`config.mk`:
```
export PLATFORM = asap7
export DESIGN_NAME = fetch_unit
export DESIGN_NICKNAME = d
export VERILOG_FILES = /design/src/rtl/fetch_unit_pkg.sv /design/src/rtl/fetch_unit_next_pc_calc.sv /design/src/rtl/fetch_unit.sv
export SDC_FILE = /design/constraint.sdc
export NUM_CORES = 1
export LEC_CHECK = 0
export ABC_AREA = 1
export BUFFER_PORTS_ARGS = -buffer_cell BUFx2_ASAP7_75t_R
export CORE_MARGIN = 0.75
export CORE_UTILIZATION = 45
export CORNER = WC
export CTS_CLUSTER_DIAMETER = 30
export DETAILED_ROUTE_END_ITERATION = 8
export HOLD_SLACK_MARGIN = 2.0
export PLACE_DENSITY = 0.68
export SYNTH_ARGS = -nofsm -noshare
export SYNTH_HDL_FRONTEND = slang
export SYNTH_SLANG_ARGS = --single-unit
```
`constraint.sdc`:
```
# times in ps, capacitances in fF
create_clock -name clk -period 950 [get_ports clk]
set_input_delay 190 -clock clk [delete_from_list [all_inputs] [get_ports clk]]
set_output_delay 190 -clock clk [all_outputs]
set_load 0.5 [all_outputs]
```
`src/rtl/fetch_unit_pkg.sv`:
```
// Shared core definitions for the RV32I front end.
// Holds the fetch FSM state encoding, the NOP encoding loaded into the
// instruction register on reset, the default reset PC and the major opcode
// values that the control decoder also keys on.
package fetch_unit_pkg;

  typedef enum logic [1:0] {
    FETCH = 2'd0,
    WAIT  = 2'd1,
    EXEC  = 2'd2,
    HALT  = 2'd3
  } fetch_state_t;

  localparam logic [31:0] NOP_INSTR        = 32'h0000_0013;  // addi x0, x0, 0
  localparam logic [31:0] DEFAULT_RESET_PC = 32'h0000_0000;

  localparam logic [6:0] OP_LUI    = 7'b0110111;
  localparam logic [6:0] OP_AUIPC  = 7'b0010111;
  localparam logic [6:0] OP_JAL    = 7'b1101111;
  localparam logic [6:0] OP_JALR   = 7'b1100111;
  localparam logic [6:0] OP_BRANCH = 7'b1100011;
  localparam logic [6:0] OP_LOAD   = 7'b0000011;
  localparam logic [6:0] OP_STORE  = 7'b0100011;
  localparam logic [6:0] OP_IMM    = 7'b0010011;
  localparam logic [6:0] OP_REG    = 7'b0110011;

endpackage

```
`src/rtl/fetch_unit_next_pc_calc.sv`:
```
// next_pc_calc: combinational next-PC selection.
// Ports:
//   pc          in  32  address of the retiring instruction
//   imm_ext     in  32  sign-extended immediate (branch/jal offset)
//   alu_result  in  32  rs1 + imm for jalr
//   take_branch in  1   resolved branch taken
//   jump        in  1   jal
//   jalr        in  1   jalr (highest priority)
//   target      out 32  next PC
//   misaligned  out 1   target not word aligned
module next_pc_calc
(
  input  logic [31:0] pc,
  input  logic [31:0] imm_ext,
  input  logic [31:0] alu_result,
  input  logic        take_branch,
  input  logic        jump,
  input  logic        jalr,
  output logic [31:0] target,
  output logic        misaligned
);

  logic signed [31:0] pc_s;
  logic signed [31:0] imm_s;
  logic signed [31:0] rel_target;
  logic        [31:0] seq_target;
  logic        [31:0] jalr_target;

  always_comb begin
    pc_s        = $signed(pc);
    imm_s       = $signed(imm_ext);
    // Two's-complement add wraps modulo 2^32 exactly as the ISA requires.
    rel_target  = pc_s + imm_s;
    seq_target  = pc + 32'd4;
    // jalr clears bit 0 before the alignment check, so only bit 1 can trap.
    jalr_target = alu_result & ~32'd1;

    if (jalr)
      target = jalr_target;
    else if (take_branch || jump)
      target = $unsigned(rel_target);
    else
      target = seq_target;

    misaligned = (target[1:0] != 2'b00);
  end

endmodule

```
`src/rtl/fetch_unit.sv`:
```
// fetch_unit: PC sequencing and instruction fetch for the RV32I core.
// Owns the architectural PC, fetches one word at a time over a valid/ready
// request with a valid-only response, holds the instruction until execute
// retires it, and halts permanently (until reset) on a misaligned target.
// Ports:
//   clk, reset                       clock, synchronous active-high reset
//   imem_req_valid/ready, imem_addr  fetch request handshake
//   imem_rsp_valid, imem_rdata       fetch response
//   instr_valid, instr, pc, pc_plus4 instruction presented to decode/execute
//   retire, take_branch, jump, jalr, imm_ext, alu_result  retire outcome
//   trap                             misaligned target, fetch halted
//   instret                          retired-instruction count
module fetch_unit
  import fetch_unit_pkg::*;
#(
  parameter logic [31:0] RESET_PC = DEFAULT_RESET_PC
)
(
  input  logic        clk,
  input  logic        reset,
  output logic        imem_req_valid,
  input  logic        imem_req_ready,
  output logic [31:0] imem_addr,
  input  logic        imem_rsp_valid,
  input  logic [31:0] imem_rdata,
  output logic        instr_valid,
  output logic [31:0] instr,
  output logic [31:0] pc,
  output logic [31:0] pc_plus4,
  input  logic        retire,
  input  logic        take_branch,
  input  logic        jump,
  input  logic        jalr,
  input  logic [31:0] imm_ext,
  input  logic [31:0] alu_result,
  output logic        trap,
  output logic [31:0] instret
);

  fetch_state_t state;
  logic [31:0]  target;
  logic         misaligned;

  next_pc_calc u_next_pc_calc (
    .pc          (pc),
    .imm_ext     (imm_ext),
    .alu_result  (alu_result),
    .take_branch (take_branch),
    .jump        (jump),
    .jalr        (jalr),
    .target      (target),
    .misaligned  (misaligned)
  );

  // The address is the PC register itself, so it is stable while pending.
  assign imem_addr = pc;

  always_ff @(posedge clk) begin
    if (reset) begin
      state          <= FETCH;
      pc             <= RESET_PC;
      pc_plus4       <= RESET_PC + 32'd4;
      instr          <= NOP_INSTR;
      instr_valid    <= 1'b0;
      imem_req_valid <= 1'b0;
      trap           <= 1'b0;
      instret        <= 32'd0;
    end else begin
      case (state)
        FETCH: begin
          // Out of reset the request is raised one cycle later; after a
          // retire it is already raised on the transition into FETCH.
          if (!imem_req_valid) begin
            imem_req_valid <= 1'b1;
          end else if (imem_req_ready) begin
            imem_req_valid <= 1'b0;
            state          <= WAIT;
          end
        end
        WAIT: begin
          if (imem_rsp_valid) begin
            instr       <= imem_rdata;
            instr_valid <= 1'b1;
            state       <= EXEC;
          end
        end
        EXEC: begin
          if (retire) begin
            instret     <= instret + 32'd1;
            instr_valid <= 1'b0;
            if (misaligned) begin
              trap  <= 1'b1;
              state <= HALT;
            end else begin
              pc             <= target;
              pc_plus4       <= target + 32'd4;
              imem_req_valid <= 1'b1;
              state          <= FETCH;
            end
          end
        end
        HALT: begin
          imem_req_valid <= 1'b0;
          instr_valid    <= 1'b0;
          trap           <= 1'b1;
        end
        default: state <= HALT;
      endcase
    end
  end

endmodule

```
### After elaboration in Yosys (flattened, before gate mapping)

Index checks and enable logic that the tools add are counted.

| cells by class | value |
|---|---|
| $add $sub $neg | 4 |
| mux-type cells | 19 |
| reduce and logical (&&, ||, !) cells | 14 |
| bitwise logic cells | 1 |
| equal/unequal tests | 9 |

Operators with widths:

| kind | count |
|---|---|
| $add 32x3->32 const B | 2 |
| $mux 32 | 2 |
| $add 32x1->32 const B | 1 |
| $add 32x32->32 | 1 |
| $ne 2x2->1 const B | 6 |
| $reduce_and 3->1 | 4 |
| $mux 2 | 5 |
| $reduce_bool 3->1 | 3 |
| $mux 1 | 8 |
| $pmux 1 s3 | 2 |
| $pmux 2 s3 | 1 |
| $reduce_and 5->1 | 1 |
| $eq 2x2->1 const B | 2 |
| $reduce_and 2->1 | 2 |
| $reduce_bool 2->1 | 2 |
| $eq 2x1->1 const B | 1 |
| $logic_not 2->1 | 1 |
| $pmux 1 s2 | 1 |
| $logic_or 1x1->1 | 1 |
| $not 1->1 | 1 |

| word-level totals | value |
|---|---|
| output and inout port bits | 163 |
| bits of input ports | 104 |
| register bits | 133 |
| word-level logic and storage cells | 55 |

### Depth between registers and ports, before layout

Gate-level depths: netlist of run 1.

| logic depth | value |
|---|---|
| word-level depth | 7 |
| depth in mapped cells | 22 |
| depth with buffers taken out | 22 |

### Hierarchy

A second synthesis of run 1 with hierarchy kept.

| unflattened totals | value |
|---|---|
| cells, all modules | 1,688 |
| area total of the unflattened synthesis | 186.945 um^2 |

By module, submodules not included:

| module | cells each | area each (um^2) | seq. area each (um^2) | times used |
|---|---|---|---|---|
| fetch_unit | 975 | 113.651 | 38.200 | 1 |
| next_pc_calc | 713 | 73.294 | 0.000 | 1 |

### Least setup slack after synthesis of run 1

Ideal clock, no wire load.

| path | value |
|---|---|
| kind | input -> register |
| start point | in imm_ext[0] |
| end point | reg pc_plus4[23] |
| buffers on the path | 0 |
| setup time | 29.9 ps |
| cell stages on the path | 19 |
| setup slack | 129.1 ps |
| data required time | 920.1 ps |
| data arrival time | 791.1 ps |
| path through | NAND2x1 > INVx1 > FAx1 > INVx1 > NAND2x1 > AOI21x1 > AOI21x1 > NOR2x1 > OAI21x1 > AOI21x1 > OAI21x1 > INVx1 > NAND3x1 > NOR2x2 > NAND2x2 > NOR2x2 > XOR2x2 > NAND2x1 > AOI21x1 |

| between the ends | value |
|---|---|
| cells in the longest elaborated chain, start to end | 6 |
| elaborated cells on any way between the ends | 7 |
| those cells by class | add/sub: 2; mux: 2; bitwise: 1; reduce/logical: 2 |

Ends and longest elaborated chain:

| what | line | RTL |
|---|---|---|
| from (decl) | fetch_unit.sv:34 | `input logic [31:0] imm_ext,` |
| $add 32x32->32 (*) | fetch_unit_next_pc_calc.sv:33 | `rel_target = pc_s + imm_s;` |
| $mux 32 (*) | fetch_unit_next_pc_calc.sv:40 | `else if (take_branch \|\| jump)` |
| $mux 32 (*) | fetch_unit_next_pc_calc.sv:38 | `if (jalr)` |
| parallel branches: the longest is 3 deep, another holds $add 32x3->32 | -- |  |
| to (signal assigned) | fetch_unit.sv:62 | `pc_plus4 <= RESET_PC + 32'd4;` |
| to (signal assigned) | fetch_unit.sv:96 | `pc_plus4 <= target + 32'd4;` |
| to (decl) | fetch_unit.sv:29 | `output logic [31:0] pc_plus4,` |

Every way passes the cells marked *.
A chain may end at the register's enable or synchronous reset.

### Worst setup path in the final report of run 1

| path | value |
|---|---|
| start point | reg pc[0], in the netlist imem_addr[0] |
| end point | reg pc_plus4[20] |

| between the ends | value |
|---|---|
| cells in the longest elaborated chain, start to end | 6 |
| elaborated cells on any way between the ends | 8 |
| those cells by class | add/sub: 3; mux: 2; bitwise: 1; reduce/logical: 2 |

Ends and longest elaborated chain:

| what | line | RTL |
|---|---|---|
| from (decl) | fetch_unit.sv:28 | `output logic [31:0] pc,` |
| from (signal assigned) | fetch_unit.sv:95 | `pc <= target;` |
| $add 32x3->32 / $add 32x32->32 (equally long branches) | fetch_unit_next_pc_calc.sv:34, fetch_unit_next_pc_calc.sv:33 |  |
| $mux 32 (*) | fetch_unit_next_pc_calc.sv:40 |  |
| $mux 32 (*) | fetch_unit_next_pc_calc.sv:38 |  |
| parallel branches: the longest is 3 deep, another holds $add 32x3->32 | -- |  |

Marks and branches as above.

==> results.toml, run 1 <==
[die]
row_count = 72
die_w_um = 21.18
start_util_pct = 45.63
die_area_um2 = 448.7
ios = 267
die_y_um = 21.18
core_area_um2 = 382.1

[synth]
ys_seq_area_share_pct = 21.91
ys_types = 43
synth_seq_cells = 131
async_reset_ff_share_pct = 0
syn-num-nets = 1713
syn_avg_cell_area_um2 = 0.1084
synth_warnings = 1
synthesis.area_um2 = 174.3
synth_flop_cell = "DFFHQNx1"
syn_inst = 1608

[global_routing]
grt_max_degree = 71
grt_use_total_pct = 11.02
grt_pass1_vias = 12770
m2_usage_pct = 25.15
grt_use_m4_pct = 4.035
busiest_layer = "M2"
use_m3_pct = 21.81
grt_pass1_wl_um = 6394
grt_overflow_total = 0

[routing]
final_antenna_net_count = 0
wl_um = 4118
vias_per_cell = 6.932
wire_per_inst_um = 2.101
first_pass_iters = 4
drcViolationCount = 0
num_vias = 13590
drtIter0Drc = 141

[pwr]
leakagePower_uw = 2.611
ir_worst_vdd_uv = 1174
power_uw = 489.3
power_density_mw_per_mm2 = 2499

[critical_path]
worstPathRequired_ps = 1056
critical_path_class = "flop to flop"
endpoint_kind = "flop"
cp.arrival_ps = 935
path_max_fanout = 6
r2r_cells = 19
startpoint_type = "flop"

[sta]
worst_pin_slew_ps = 226.8
fmax_mhz = 1206
slew_violations = 0
setup_viol = 0
slew_headroom_pct = 29.14
clock_skew_ps = 8.109
fin_crit_ps = 828.9
final_hold_viol_count = 0
setup_tns_ps = 0
setup_slack_ps = 121.1
rsz0062_at_grt = "false"
period_share_pct = 87.25

[clocking]
clk_pin_slew_ps = 23
htreeDepth = 4
cts_resized = 0
cts_tree = "done"
cts.sinks = 131
clk_latency_ps = 124
cts_buffers = 17
cts_setup_buffers = 0
clockBufferDepth = 2
clock-root-buffer = "BUFx4"
holdBufCountCts = 0

[min_path]
hold_class = "flop to flop"
hold_path_depth = 1

[place]
io_buffers = 265
gp_congestion = 0.5984
dp_slack_ps = 30.55
dp_hpwl_um = 3355

[final_layout]
n_antenna_cell = 0
fill_cells = 2135
drive_gt1_share_pct = 36.40
mostFrequentLayoutCell = "INVx1"
multi_input_area_um2 = 114.2
synthToLayoutAreaGrowth_pct = 12.30
register_area_um2 = 38.20
final_cell_mix = "282 x INVx1, 275 x BUFx2, 171 x NOR2x1"
final_nets = 1908

[status]
outcome = "completed"

[flow_run]
maxCapViolCount = 0
-- cells by family after synthesis --
logic type / share of synthesized area, %
AOI/OAI and AO/OA: 29.72
xor gates and xnor gates: 6.540
adders and majority gates: 0.4934
buffers and inverters: 12.59
DFF: 21.91
and+or+nand+nor: 28.75
-- path summary, 6_finish.rpt --
| path | start | to | slack (ps) |
|---|---|---|---|
| setup / recovery | imem_addr[0]$_SDFFE_PP0P_ | pc_plus4[20]$_SDFFE_PP0P_ | 121 |
| hold / removal | trap$_SDFFE_PP0P_ | trap$_SDFFE_PP0P_ | 80 |
| setup reg to reg | imem_addr[0]$_SDFFE_PP0P_ | pc_plus4[20]$_SDFFE_PP0P_ | 121 |
| hold reg to reg | trap$_SDFFE_PP0P_ | trap$_SDFFE_PP0P_ | 80 |
-- metal layers --
metal / vias up / wire [um]
M3: 756 / 1930
M4: 173 / 450
M2: 7202 / 1609
M6: 0 / 0
M5: 2 / 128
M7: - / 0
M1: 5453 / -
-- cell type report --
cell class / instances / share of cell area, %
timing repair buffer: 276 / 10.31
clock buffer: 26 / 2.346
inverter: 305 / 7.119
sequential: 131 / 19.51
tap: 144 / 2.145
clock inverter: 6 / 0.2383
multi-input combinational: 1072 / 58.33
-- registers in the layout, summed over array words and instances, names as in the netlist --
signal and flops:
imem_addr 32, state 2, instr 32, imem_req_valid 1
trap 1, pc_plus4 30, instr_valid 1, instret 32
-- worst max-delay path, stage by stage, from the launching register on --
cell and delay [ps]:
DFFHQNx1 93, INVx2 32, NAND2x1 30, INVx1 23
FAx1 44, INVx1 33, NAND2x1 36, AOI21x1 33
AOI21x1 50, NOR2x1 50, OAI21x1 28, AOI21x1 23
OAI21x1 48, NOR2x1 42, NAND3x1 41, NOR3x1 57
NAND2x1 45, XNOR2x2 63, NAND2x1 19, AOI21x1 19
-- synthesized netlist by cell type, types with 4 or more instances --
cell | count | area [um^2]
INVx1 | 286 | 12.51
NOR2x1 | 171 | 14.96
OA21x2 | 159 | 16.23
NAND2x1 | 152 | 13.30
AOI21x1 | 139 | 16.21
DFFHQNx1 | 131 | 38.20
OAI21x1 | 99 | 11.55
BUFx2 | 86 | 6.269
AO21x1 | 65 | 5.686
AND2x2 | 54 | 4.724
XOR2x2 | 46 | 7.377
AND3x1 | 44 | 3.849
NAND3x1 | 25 | 4.010
XNOR2x2 | 24 | 3.849
NOR3x1 | 17 | 2.726
NAND2x2 | 13 | 1.895
OA211x2 | 12 | 1.400
INVx2 | 11 | 0.6415
OR3x1 | 8 | 0.6998
NOR2x2 | 7 | 1.021
AND5x1 | 6 | 0.6998
BUFx3 | 6 | 0.5249
MAJx2 | 5 | 0.6561
AND3x2 | 4 | 0.4082
AND4x1 | 4 | 0.4082
BUFx6f | 4 | 0.5832
INVx3 | 4 | 0.2916
OR4x1 | 4 | 0.4082
-- stage by stage --
stage          std cells  utilization [%]  hold slack (ps)  cell area, um^2
2_1_floorplan       1608                -            76.28            174.3
5_1_grt             1960            51.24            82.65            195.8
6_report            1960            51.24            79.62            195.8
3_5_place_dp        1928            49.92            79.31            190.7
3_3_place_gp        1928            49.92            78.78            190.7
4_1_cts             1960            51.24            79.84            195.8
-- power by group --
| group | leakage [uW] | switching, uW | internal (uW) |
|---|---|---|---|
| logic | 2.17 | 104 | 85.0 |
| registers | 0.338 | 11.4 | 156 |
| clock network | 0.0988 | 52.0 | 78.0 |
Note: power is estimated with default switching activity, not from simulation.
==> inputs of run 2 (changes only) <==
==> constraint.sdc (replaced) <==
# times in ps, capacitances in fF
create_clock -name clk -period 950 [get_ports clk]
set_input_delay 142.5 -clock clk [delete_from_list [all_inputs] [get_ports clk]]
set_output_delay 142.5 -clock clk [all_outputs]
set_load 0.5 [all_outputs]
==> run 2 against run 1 <==
Combinational power barely moved. First-iteration DRC count up 1.4%. Maximum frequency is 2.3% lower. Worst hold slack lost 25 ps. Setup slack lost 20 ps.
==> results.toml, run 2 (synthesized netlist as in run 1, its figures left out) <==
[status]
outcome = "completed"

[clocking]
cts_buffers = 17
cts.sinks = 131
holdBufCountCts = 0
clk_pin_slew_ps = 24
clock-root-buffer = "BUFx4"
cts_setup_buffers = 0
clk_latency_ps = 124
cts_tree = "done"
clockBufferDepth = 2
cts_resized = 0
htreeDepth = 4

[sta]
fmax_mhz = 1178
rsz0062_at_grt = "false"
setup_viol = 0
period_share_pct = 89.34
worst_pin_slew_ps = 227.2
slew_headroom_pct = 29.01
fin_hold_ws_ps = 54.56
final_hold_viol_count = 0
setup_tns_ps = 0
clock_skew_ps = 8.366
slew_violations = 0
setup_slack_ps = 101.3
fin_crit_ps = 848.7

[routing]
vias_per_cell = 7.000
wire_per_inst_um = 2.107
num_vias = 13710
wl_um = 4127
drtIter0Drc = 143
final_antenna_net_count = 0
drcViolationCount = 0
first_pass_iters = 4

[critical_path]
critical_path_class = "flop to flop"
cpLargestDelayFamily = "simple AND/OR/NAND/NOR gates"
worst-path-stages = 19
crit_path_max_incr_delay_ps = 94
slowest_stage = "DFFHQNx1"
cp_cell_sequence = "INVx2 > NAND2x1 > INVx1 > FAx1 > INVx1 > NAND2x1 > AOI21x1 > AOI21x1 > NOR2x1 > OAI21x1 > AOI21x1 > OAI21x1 > NOR2x1 > NAND3x1 > NOR3x1 > NAND2x1 > XNOR2x2 > NAND2x1 > AOI21x1"
startpoint_type = "flop"
critical_path_buf_inv_count = 3
endpoint_kind = "flop"
worstPathRequired_ps = 1057
r2r_cells = 19
path_max_fanout = 6
cp.arrival_ps = 956

[final_layout]
final_nets = 1907
n_antenna_cell = 0
final_cell_mix = "282 x INVx1, 274 x BUFx2, 171 x NOR2x1"
mostFrequentLayoutCell = "INVx1"
drive_gt1_share_pct = 36.36
synthToLayoutAreaGrowth_pct = 13.15
fin_util_pct = 51.63
post-route-cell-area_um2 = 197.3

[die]
die_y_um = 21.18
core_area_um2 = 382.1
ios = 267
die_area_um2 = 448.7
row_count = 72
start_util_pct = 45.63
die_w_um = 21.18

[global_routing]
grt_pass1_vias = 12730
grt_use_total_pct = 10.97
grt_overflow_total = 0
grt_max_degree = 71
grt_pass1_wl_um = 6358

[place]
io_buffers = 265
placed_area_um2 = 190.6
dp_hpwl_um = 3347
gp_congestion = 0.6006
dp_slack_ps = 57.94

[pwr]
leakagePower_uw = 2.647
combPwrFrac_pct = 36.4
p_sw_uw = 170.5
ir_worst_vdd_uv = 1267
p_seq_share_pct = 32.0
p_int_uw = 351.3
power_density_mw_per_mm2 = 2658
pwr-share-clk_pct = 31.5
switching_share_pct = 32.52

[min_path]
hold_path_depth = 2
hold_class = "input port to flop"

[flow_run]
maxCapViolCount = 0
[run 2: cell count changes in the layout (fill, tap and decap cells not counted), sizes merged]
cell and change:
INV -1
[run 2: worst paths after layout]
| path | from | to | slack [ps] |
|---|---|---|---|
| min reg2reg | trap$_SDFFE_PP0P_ | trap$_SDFFE_PP0P_ | 81 |
| max reg2reg | imem_addr[0]$_SDFFE_PP0P_ | pc_plus4[20]$_SDFFE_PP0P_ | 101 |
| max | imem_addr[0]$_SDFFE_PP0P_ | pc_plus4[20]$_SDFFE_PP0P_ | 101 |
| min | imem_rdata[11] | instr[11]$_SDFFE_PP0P_ | 55 |
[run 2: final cells by class]
type | count | area (um^2)
Fill cell | 2170 | 184.8
Sequential cell | 131 | 38.20
Inverter | 305 | 13.94
Clock buffer | 27 | 6.182
Tap cell | 144 | 4.199
Multi-Input combinational cell | 1072 | 114.2
Clock inverter | 5 | 0.4520
Timing Repair Buffer | 275 | 20.11
[run 2: through the flow]
step / cells / power, uW
2_1_floorplan: 1608 / 325.1
3_3_place_gp: 1927 / 362.2
3_5_place_dp: 1927 / 363.3
4_1_cts: 1959 / 526.9
5_1_grt: 1959 / 542.0
6_report: 1959 / 524.5
[run 2: routing by layer]
metal,GRT usage (%),wire [um],up-vias
M7,0,0,-
M6,0,0,0
M5,2.648,125,2
M4,3.795,443,175
M3,21.72,1936,784
M2,25.26,1622,7302
M1,-,-,5450
[run 2: power by group through the flow]
stage          Clock, uW  Sequential [uW]  Combinational [uW]
5_1_grt              172              169                 201
3_5_place_dp           0              172                 191
2_1_floorplan          0              169                 156
6_report             165              168                 191
3_3_place_gp           0              172                 190
4_1_cts              167              168                 192
[run 2: worst reg2reg max path, delay by kind of cell (launching register included)]
family / cells / stage delay [ps]
and+or+nand+nor: 8 / 319
AOI/OAI and AO/OA: 6 / 200
DFF: 1 / 94
buffers and inverters: 3 / 93
xor gates and xnor gates: 1 / 63
adders and majority gates: 1 / 62
==> inputs of run 3 (changes only) <==
--- a/config.mk
+++ b/config.mk
@@ -8,12 +8,12 @@
 export ABC_AREA = 1
 export BUFFER_PORTS_ARGS = -buffer_cell BUFx2_ASAP7_75t_R
 export CORE_MARGIN = 0.75
-export CORE_UTILIZATION = 45
+export CORE_UTILIZATION = 57
 export CORNER = WC
 export CTS_CLUSTER_DIAMETER = 30
 export DETAILED_ROUTE_END_ITERATION = 8
 export HOLD_SLACK_MARGIN = 2.0
-export PLACE_DENSITY = 0.68
+export PLACE_DENSITY = 0.83
 export SYNTH_ARGS = -nofsm -noshare
 export SYNTH_HDL_FRONTEND = slang
 export SYNTH_SLANG_ARGS = --single-unit
==> run 3 against run 2 <==
Worst hold slack worse by 0.11 ps. Design area shrank 0.59%. Core utilization increased by 13 points. Wire length shrank 3.7%. Flip-flop and latch count unchanged. Combinational power about the same. Register-to-register slack about the same. Critical path type unchanged. Clock-buffer cell count rose by 3. Critical endpoint unchanged. Via count up 1.2%. Sequential share of layout area up 0.12 points. Largest cell class unchanged.
==> results.toml, run 3 (synthesized netlist as in run 1, its figures left out) <==
[final_layout]
fill_cells = 1621
mostFrequentLayoutCell = "INVx1"
n_antenna_cell = 0
register_area_um2 = 38.20
final_cell_mix = "282 x INVx1, 275 x BUFx2, 171 x NOR2x1"
synthToLayoutAreaGrowth_pct = 12.49
final_nets = 1907
post-route-cell-area_um2 = 196.1
fin_util_pct = 65.07
drive_gt1_share_pct = 36.36
multi_input_area_um2 = 114.2
fin_cells = 1943

[sta]
fin_hold_ws_ps = 54.45
setup_viol = 0
clock_skew_ps = 9.179
worst_pin_slew_ps = 229.6
slew_headroom_pct = 28.24
period_share_pct = 89.30
final_hold_viol_count = 0
fmax_mhz = 1179
rsz0062_at_grt = "false"
slew_violations = 0
fin_crit_ps = 848.3
setup_tns_ps = 0

[pwr]
leakagePower_uw = 2.630
ir_worst_vdd_uv = 1172
power_density_mw_per_mm2 = 2592

[global_routing]
grt_pass1_vias = 13010
grt_use_total_pct = 13.17
grt_max_degree = 71
grt_overflow_total = 0
grt_pass1_wl_um = 6214

[critical_path]
r2r_cells = 19
path_max_fanout = 6
slowest_stage = "DFFHQNx1"
r2r-start = "imem_addr[0]$_SDFFE_PP0P_"
cp.arrival_ps = 957
worstPathRequired_ps = 1059
timing.rr.end = "pc_plus4[20]$_SDFFE_PP0P_"
critical_path_class = "flop to flop"
reg2reg_slack_ps = 102
endpoint_kind = "flop"
cp_cell_sequence = "INVx2 > NAND2x1 > INVx1 > FAx1 > INVx1 > NAND2x1 > AOI21x1 > AOI21x1 > NOR2x1 > OAI21x1 > AOI21x1 > OAI21x1 > NOR2x1 > NAND3x1 > NOR3x1 > NAND2x1 > XNOR2x2 > NAND2x1 > AOI21x1"
critical_path_buf_inv_count = 3
startpoint_type = "flop"
cpLargestDelayFamily = "simple AND/OR/NAND/NOR gates"
crit_path_max_incr_delay_ps = 93

[min_path]
hold_class = "input port to flop"
min_to = "instr[24]$_SDFFE_PP0P_"
min_from = "imem_rdata[24]"
hold_path_depth = 2

[die]
row_count = 64
die_area_um2 = 360.6
die_y_um = 18.99
core_area_um2 = 301.4
die_w_um = 18.99
start_util_pct = 57.85
ios = 267

[clocking]
cts_resized = 0
clk_latency_ps = 127
cts_buffers = 17
htreeDepth = 4
cts_tree = "done"
cts.sinks = 131
holdBufCountCts = 0
clockBufferDepth = 2
clock-root-buffer = "BUFx4"
clk_pin_slew_ps = 22
cts_setup_buffers = 0

[place]
dp_cells = 1911
dp_hpwl_um = 3205
gp_congestion = 0.5821
placed_area_um2 = 190.2
io_buffers = 265

[flow_run]
maxCapViolCount = 0

[routing]
drtIter0Drc = 225
final_antenna_net_count = 0
num_vias = 13880
wire_per_inst_um = 2.045
drcViolationCount = 0
first_pass_iters = 4
wl_um = 3973
vias_per_cell = 7.145

[status]
outcome = "completed"
==> run 3: cell types whose count changed in the layout (fill, tap and decap cells not counted) <==
| cell | delta |
|---|---|
| BUFx2 | +1 |
| INVx3 | -1 |
| BUFx24 | -4 |
| BUFx3 | -1 |
| BUFx4f | +1 |
| INVx5 | -2 |
| BUFx10 | +6 |
==> run 3: worst register-to-register path, stage delays in order, from the launching register on <==
cell and delay (ps):
DFFHQNx1 93, INVx2 33, NAND2x1 31, INVx1 22, FAx1 64, INVx1 39
NAND2x1 39, AOI21x1 32, AOI21x1 49, NOR2x1 49, OAI21x1 27, AOI21x1 24
OAI21x1 44, NOR2x1 40, NAND3x1 39, NOR3x1 58, NAND2x1 47, XNOR2x2 63
NAND2x1 20, AOI21x1 20
==> run 3: routing by layer <==
layer  vias to the layer above  wire length, um  GRT usage [%]
M1                        5450                -              -
M5                           0              124          3.096
M4                         165              514          4.464
M7                           -                0              0
M2                        7392             1404          29.50
M6                           0                0              0
M3                         875             1930          26.94
==> run 3: power breakdown <==
| part | total [uW] | switching [uW] | internal [uW] | leakage, uW |
|---|---|---|---|---|
| Clock | 149 | 51.0 | 97.9 | 0.120 |
| Sequential | 168 | 11.5 | 156 | 0.338 |
| Combinational | 191 | 104 | 84.9 | 2.17 |
==> run 3: worst max-delay path by stage <==
stage	start	endpoint	cells past startpoint
3_3_place_gp	imm_ext[0]	pc_plus4[28]$_SDFFE_PP0P_	19
5_1_grt	imem_addr[0]$_SDFFE_PP0P_	pc_plus4[20]$_SDFFE_PP0P_	19
6_report	imem_addr[0]$_SDFFE_PP0P_	pc_plus4[20]$_SDFFE_PP0P_	19
3_5_place_dp	imm_ext[0]	pc_plus4[28]$_SDFFE_PP0P_	19
2_1_floorplan	imm_ext[0]	pc_plus4[23]$_SDFFE_PP0P_	19
4_1_cts	imem_addr[0]$_SDFFE_PP0P_	pc_plus4[20]$_SDFFE_PP0P_	19
==> run 3: area by class of cell <==
cell class | instances | share of cell area, %
clock buffers | 30 | 2.944
clock inverters | 2 | 0.08921
inverters | 305 | 7.107
multi-input cells | 1072 | 58.23
flip-flops and latches | 131 | 19.48
well taps | 128 | 1.903
repair buffers | 275 | 10.24
==> run 3: through the flow <==
step	setup slack, ps	power, uW
floorplan	176.6	325.1
global placement	78.89	360.3
detailed placement	67.93	362.4
CTS	114.6	509.4
global route	71.77	524.2
finish	101.7	508.4
